**config.mk**
```make
export PLATFORM = ihp-sg13g2
export DESIGN_NAME = dmem_port_arbiter
export DESIGN_NICKNAME = d
export VERILOG_FILES = /design/src/rtl/dmem_port_arbiter.sv
export SDC_FILE = /design/constraint.sdc
export NUM_CORES = 1
export LEC_CHECK = 0
export ABC_AREA = 1
export BUFFER_PORTS_ARGS = -buffer_cell sg13g2_buf_4
export CAP_MARGIN = 20
export CORE_MARGIN = 20
export CORE_UTILIZATION = 33
export DETAILED_ROUTE_END_ITERATION = 16
export PLACE_DENSITY = 0.82
export SLEW_MARGIN = 15
export SYNTH_ARGS = -nofsm -noshare
export SYNTH_HDL_FRONTEND = slang
export SYNTH_SLANG_ARGS = --single-unit
```
**constraint.sdc**
```tcl
create_clock -name Clock -period 0.8 [get_ports Clock]
set_input_delay 0.16 -clock Clock [delete_from_list [all_inputs] [get_ports Clock]]
set_output_delay 0.16 -clock Clock [all_outputs]
set_load 0.01 [all_outputs]
```
**src/rtl/dmem_port_arbiter.sv**
```systemverilog
// dmem_port_arbiter: shares the single-port data memory between the Control_Unit
// (port C) and the debug/program loader (port G). C normally wins; a C-side lock
// keeps multi-cycle C sequences together, and a wait counter guarantees that a
// starved G request is eventually served. Read data returns one cycle after the
// grant and is steered to whichever port issued the read.
module dmem_port_arbiter #(
    parameter int ADDR_W   = 8,
    parameter int DATA_W   = 16,
    parameter int MAX_WAIT = 4
) (
    input  logic              Clock,
    input  logic              Reset,
    input  logic              C_REQ,
    input  logic              C_LOCK,
    input  logic              C_WR,
    input  logic [ADDR_W-1:0] C_ADDR,
    input  logic [DATA_W-1:0] C_WDATA,
    output logic              C_GNT,
    output logic              C_RVALID,
    output logic [DATA_W-1:0] C_RDATA,
    input  logic              G_REQ,
    input  logic              G_WR,
    input  logic [ADDR_W-1:0] G_ADDR,
    input  logic [DATA_W-1:0] G_WDATA,
    output logic              G_GNT,
    output logic              G_RVALID,
    output logic [DATA_W-1:0] G_RDATA,
    output logic [ADDR_W-1:0] D_ADDR,
    output logic              D_WR,
    output logic [DATA_W-1:0] D_WDATA,
    input  logic [DATA_W-1:0] D_RDATA
);

    // Which port, if any, owns the read data arriving from memory this cycle.
    typedef enum logic [1:0] {
        TagNone = 2'd0,
        TagC    = 2'd1,
        TagG    = 2'd2
    } rdTag_t;

    localparam logic [3:0] MaxWait = 4'(MAX_WAIT);

    logic       lock_q,    lock_d;
    logic [3:0] waitCnt_q, waitCnt_d;
    rdTag_t     rdTag_q,   rdTag_d;

    logic cGnt;
    logic gGnt;

    // Grant decision: lock beats starvation, starvation beats C priority, C beats G.
    always_comb begin
        cGnt = 1'b0;
        gGnt = 1'b0;
        if (Reset) begin
            if (lock_q && C_REQ) begin
                cGnt = 1'b1;
            end else if (G_REQ && (waitCnt_q == MaxWait)) begin
                gGnt = 1'b1;
            end else if (C_REQ) begin
                cGnt = 1'b1;
            end else if (G_REQ) begin
                gGnt = 1'b1;
            end
        end
    end

    assign C_GNT = cGnt;
    assign G_GNT = gGnt;

    // Steer the granted port onto the memory bus; an idle bus is driven to zero.
    always_comb begin
        D_ADDR  = '0;
        D_WR    = 1'b0;
        D_WDATA = '0;
        if (cGnt) begin
            D_ADDR  = C_ADDR;
            D_WR    = C_WR;
            D_WDATA = C_WDATA;
        end else if (gGnt) begin
            D_ADDR  = G_ADDR;
            D_WR    = G_WR;
            D_WDATA = G_WDATA;
        end
    end

    // Next state for the lock, the G starvation counter and the read-return tag.
    always_comb begin
        lock_d    = cGnt & C_LOCK;
        waitCnt_d = waitCnt_q;
        rdTag_d   = TagNone;
        if (gGnt || !G_REQ) begin
            waitCnt_d = 4'd0;
        end else if (waitCnt_q != MaxWait) begin
            waitCnt_d = waitCnt_q + 4'd1;
        end
        if (cGnt && !C_WR) begin
            rdTag_d = TagC;
        end else if (gGnt && !G_WR) begin
            rdTag_d = TagG;
        end
    end

    // State registers with synchronous active-low clear; a pending read is dropped.
    always_ff @(posedge Clock) begin
        if (!Reset) begin
            lock_q    <= 1'b0;
            waitCnt_q <= 4'd0;
            rdTag_q   <= TagNone;
        end else begin
            lock_q    <= lock_d;
            waitCnt_q <= waitCnt_d;
            rdTag_q   <= rdTag_d;
        end
    end

    // Read return: only the tagged port sees valid data, the other sees zero.
    // Gating with Reset suppresses a read that was granted just before reset.
    assign C_RVALID = Reset && (rdTag_q == TagC);
    assign G_RVALID = Reset && (rdTag_q == TagG);
    assign C_RDATA  = C_RVALID ? D_RDATA : '0;
    assign G_RDATA  = G_RVALID ? D_RDATA : '0;

endmodule

```
==> impl_metrics.toml, run 1 <==
[route]
drt_pass1_iterations = 4
routed_wl_um = 10900
ant_nets = 0
avgViaCountPerCell = 5.42
vias = 1929
first_iter_violations = 94
drcViolationCount = 0
wl_per_cell_um = 30.6

[logic_synthesis]
ys_seq_area_share_pct = 19.7
synth_area_per_cell_um2 = 9.75
synth_cell_types = 19
ys_warn_count = 1
yosys_register_bits = 7
syn-instance-count = 178
syn_area_mm2 = 0.00174

[power]
clock_power_share_pct = 18.7
vdd_drop_max_mv = 2.10
pwr-share-comb_pct = 44.5
intPower_w = 0.000982
switching_power_w = 0.000339
powerDensity_mw_per_mm2 = 291
p_leak_nw = 95.0
p_seq_share_pct = 36.8
power_w = 0.00132
p_sw_share_pct = 25.7

[status]
failed_checks = "setup timing"
status = "finished with violations"

[clocking]
htree_levels = 1
cts_tree = "built"
cts_hold_buf = 0
numClockSinks = 7
clk_pin_slew_ns = 0.04
clock_latency_ns = 0.17
cts-root-buf = "buf_4"
cts_buffers = 3
clockBufferDepth = 2

[placed_design]
place_inst = 343
gp_congestion = 0.623
dp_hpwl_um = 7200
io_buffers = 131

[floorplan]
die_h_um = 113
nWellTaps = 0
io_pins = 132
core_area_mm2 = 0.00490
die-width_um = 113
rows = 18
start_util_pct = 35.4
dieArea_mm2 = 0.0127

[layout]
syn_to_final_growth_pct = 161
nets = 428
num-fill-cells = 122
utilization_pct = 92.7
fin_cells = 356
layout-drive-gt1-share_pct = 60.4
n_antenna_cell = 0

[timing]
layout_setup_ws_ns = -0.538
whs_ns = 0.129
setup_violations = 68
relSlewSlack_pct = 93.5
rsz0062_at_grt = "true"
hold_viol = 0
worst_pin_slew_ns = 0.164
max_freq_mhz = 747
fanout_violations = 0
fin_crit_sh_pct = 167
finalSetupTns_ns = -19.76
slew_viol_final = 0
fin_worst_skew_ns = 0.00292
final.min_clock_period_ns = 1.34

[global_route]
antenna_found_initial = 0
grt-ovfl-total = 0
gr-usage-all-layers_pct = 10.1
grt_pass1_vias = 1771
grt_pass1_wl_um = 13500
grt_max_degree = 9

[critical_path]
required_ns = 0.64
ff2ff_path_depth = 7
critPathCaptureType = "output pin"
crit_fanout = 7
crit_arrival_ns = 1.18
startpoint_type = "flip-flop"
critPathKind = "flip-flop to output pin"

[hold_path]
min_path_cells = 2
hold_path.class = "input port to flip-flop"

[run]
cap_violations = 0
[power by group through the flow]
stage	clock network, W	logic [W]	registers (W)
final	0.000246	0.000588	0.000487
after global routing	0.000265	0.000622	0.000487
after CTS	0.000227	0.000533	0.000486
after detailed placement	0	0.000496	0.000489
after global placement	0	0.000489	0.000489
after floorplan	0	0.000143	0.000489
[state kept, by name, indices dropped and copies added, names as in the netlist]
| signal | flops |
|---|---|
| lock_q | 1 |
| rdTag_q | 2 |
| waitCnt_q | 4 |
[per-layer routing]
metal | GRT usage [%] | wire, um
Metal2 | 27.2 | 5680
Metal3 | 14.1 | 4290
Metal4 | 0.812 | 928
Metal5 | 0 | 0
[Yosys cell counts]
cell type / number / share of area, %
nor2b_1: 2 / 1.0
nand2_2: 1 / 0.63
inv_2: 1 / 0.42
nand2_1: 33 / 14
nor2_2: 2 / 1.3
inv_1: 24 / 7.5
xor2_1: 1 / 0.84
nand4_1: 1 / 0.63
tiehi: 1 / 0.42
nor3_1: 2 / 1.0
inv_4: 1 / 0.63
buf_2: 3 / 1.6
dfrbpq_1: 7 / 20
a21oi_1: 1 / 0.52
buf_1: 2 / 0.84
nand3_1: 52 / 27
buf_8: 2 / 2.7
buf_4: 4 / 3.3
nor2_1: 38 / 16
[cells by family (layout without fill, tap and decap cells)]
kind of cell	Yosys count	after routing	synth area share (%)
AOI/OAI and AO/OA	1	1	0.522
xor gates and xnor gates	1	1	0.836
buffers and inverters	37	209	17.0
DFF	7	7	19.7
other	1	7	0.418
and+or+nand+nor	131	131	61.4
[final cells by class]
type                            count  area, um^2  share of cell area [%]
Timing Repair Buffer              179        2680                    59.1
Tie cell                            7        50.8                    1.12
Clock inverter                      1        5.44                   0.120
Sequential cell                     7         350                    7.71
Clock buffer                        3        43.5                   0.959
Inverter                           26         163                    3.60
Multi-Input combinational cell    133        1240                    27.4
[layout by cell type (no fill, tap or decap)]
| cell type | n |
|---|---|
| nor2_2 | 37 |
| buf_1 | 21 |
| inv_1 | 21 |
| dfrbpq_1 | 3 |
| a21oi_1 | 1 |
| tiehi | 7 |
| nand2_1 | 28 |
| nor3_2 | 1 |
| xor2_1 | 1 |
| inv_4 | 3 |
| nand3_1 | 52 |
| dfrbpq_2 | 4 |
| inv_2 | 3 |
| nand2_2 | 6 |
| buf_4 | 122 |
| buf_2 | 8 |
| nand4_1 | 1 |
| buf_8 | 31 |
| nor3_1 | 1 |
| nor2_1 | 3 |
| nor2b_1 | 2 |
[critical path: stages, from the launching register on]
cell and delay [ns]:
dfrbpq_2 0.19, nor2_2 0.10, nand3_1 0.16, nand2_2 0.15
buf_2 0.13, nand3_1 0.11, nand2_1 0.07, buf_4 0.10
[final timing paths]
kind / from / endpoint / slack [ns]
setup / recovery: waitCnt_q[1] / D_WDATA[0] / -0.54
hold reg to reg: waitCnt_q[3] / waitCnt_q[3] / 0.40
hold / removal: C_WR / rdTag_q[0] / 0.13
setup reg to reg: waitCnt_q[1] / rdTag_q[1] / -0.26
[per-stage QoR]
step | cell area (um^2) | worst slack, ns
global placement | 3930 | -0.193
CTS | 4320 | -0.371
detailed placement | 3930 | -0.209
finish | 4540 | -0.538
global route | 4540 | -0.581
floorplan | 1790 | -0.0619
[timing repair]
item,4_1_cts,5_1_grt
resized for setup,65,23
pin swaps,5,3
setup buffers,6,8
setup endpoints to repair,66,68
cloned,0,0
No activity file was read; power rests on OpenSTA's default activity.
==> inputs of run 2 (changes only) <==
Settings changed: SKIP_CTS_REPAIR_TIMING set to 1.
==> run 2 against run 1 <==
The flow still finishes with violations (setup timing). Highest routed layer unchanged. Sequential share of layout area up 0.24 points. Fmax is 3.3% higher. First-iteration DRC count is 56% higher. Critical path type unchanged. Worst setup slack improved by 0.042 ns. Non-clock buffer count fell by 5. Die area unchanged. Critical path depth grew 1.
==> impl_metrics.toml, run 2 (same netlist as run 1, synthesis figures left out) <==
[global_route]
grt_pass1_vias = 1625
grt-ovfl-total = 0
gr-usage-all-layers_pct = 8.64
grt_max_degree = 9
grt_pass1_wl_um = 11700
antenna_found_initial = 0

[route]
ant_nets = 0
drcViolationCount = 0
first_iter_violations = 147
avgViaCountPerCell = 5.10
routed_wl_um = 9850
wl_per_cell_um = 28.1
drt_pass1_iterations = 4
vias = 1791

[critical_path]
critPathKind = "flip-flop to output pin"
cpMostUsedCell = "nand3_1"
startpoint_type = "flip-flop"
crit_arrival_ns = 1.14
critPathCaptureType = "output pin"
cp_slowest_cell = "dfrbpq_2"
path_cells = "inv_4 -> nor2_2 -> nand3_1 -> nand2_2 -> buf_8 -> nand3_1 -> nand2_1 -> buf_4"
critPathMaxStageDelay_ns = 0.21
crit_fanout = 7
required_ns = 0.64

[power]
power_w = 0.00131
powerDensity_mw_per_mm2 = 294
vdd_drop_max_mv = 3.15
p_leak_nw = 95.0

[timing]
fin_worst_skew_ns = 0.000222
fanout_violations = 0
layout_setup_ws_ns = -0.496
rsz0062_at_grt = "true"
final.min_clock_period_ns = 1.30
slew_viol_final = 0
hold_viol = 0
max_freq_mhz = 771
finalSetupTns_ns = -19.39
setup_violations = 68
fin_crit_sh_pct = 162
worst_pin_slew_ns = 0.230
relSlewSlack_pct = 90.8

[status]
status = "finished with violations"
failed_checks = "setup timing"

[layout]
nets = 423
syn_to_final_growth_pct = 156
mostFrequentLayoutCell = "buf_4"
fin_cells = 351
n_antenna_cell = 0
layout_common_cells = "buf_4 (128), nand3_1 (52), nor2_2 (37)"
largest_register = "waitCnt_q"
layout-drive-gt1-share_pct = 61.5
utilization_pct = 90.9
top_regs = "waitCnt_q x4, rdTag_q x2, lock_q x1"
largest_reg_flops = 4

[placed_design]
io_buffers = 131
dp_hpwl_um = 7200
gp_congestion = 0.623
place_inst = 343

[floorplan]
start_util_pct = 35.4
die_h_um = 113
nWellTaps = 0
rows = 18
dieArea_mm2 = 0.0127
die-width_um = 113
core_area_mm2 = 0.00490
io_pins = 132

[clocking]
clock_latency_ns = 0.16
clk_pin_slew_ns = 0.04
cts_tree = "built"
htree_levels = 1
clockBufferDepth = 2
cts_buffers = 3
numClockSinks = 7
cts-root-buf = "buf_4"

[hold_path]
hold_path.class = "input port to flip-flop"

[run]
cap_violations = 0
[run 2: cell types whose count changed in the layout (fill, tap and decap cells not counted), sizes merged]
cell / before / now
buf: 182 / 177
[run 2: routing by layer]
layer | track usage (%) | wire [um]
Metal2 | 22.6 | 5220
Metal3 | 13.2 | 3860
Metal4 | 0 | 771
Metal5 | 0 | 0
[run 2: critical path: cells and delay by family (launching register included)]
kind	cells	cell delay [ns]
buf+inv	3	0.24
flops	1	0.21
simple gates	5	0.51
[run 2: final timing paths]
path	start	slack [ns]	end	cells after the start
worst max-delay path	waitCnt_q[2]	-0.50	D_WR	8
worst min register to register	waitCnt_q[3]	0.36	waitCnt_q[3]	2
worst min-delay path	C_WR	0.13	rdTag_q[0]	2
worst max register to register	waitCnt_q[2]	-0.25	rdTag_q[1]	8
[run 2: cell type report]
type / instances / area (um^2)
clock inverters: 1 / 5.44
inverters: 26 / 163
flip-flops and latches: 7 / 354
fillers: 146 / 448
tie cells: 7 / 50.8
repair buffers: 174 / 2590
clock buffers: 3 / 43.5
multi-input cells: 133 / 1240
[run 2: metrics by stage]
stage	cell area (um^2)	setup slack (ns)	hold slack [ns]
floorplan	1790	-0.0619	0.216
global placement	3930	-0.193	0.296
detailed placement	3930	-0.209	0.296
finish	4450	-0.496	0.128
CTS	3980	-0.399	0.126
global route	4450	-0.548	0.130
[run 2: report_power, final]
part / internal (W) / switching [W] / total [W]
combinational: 0.000354 / 0.000217 / 0.000571
clock: 0.000141 / 0.000109 / 0.000251
sequential: 0.000484 / 0.00000316 / 0.000487
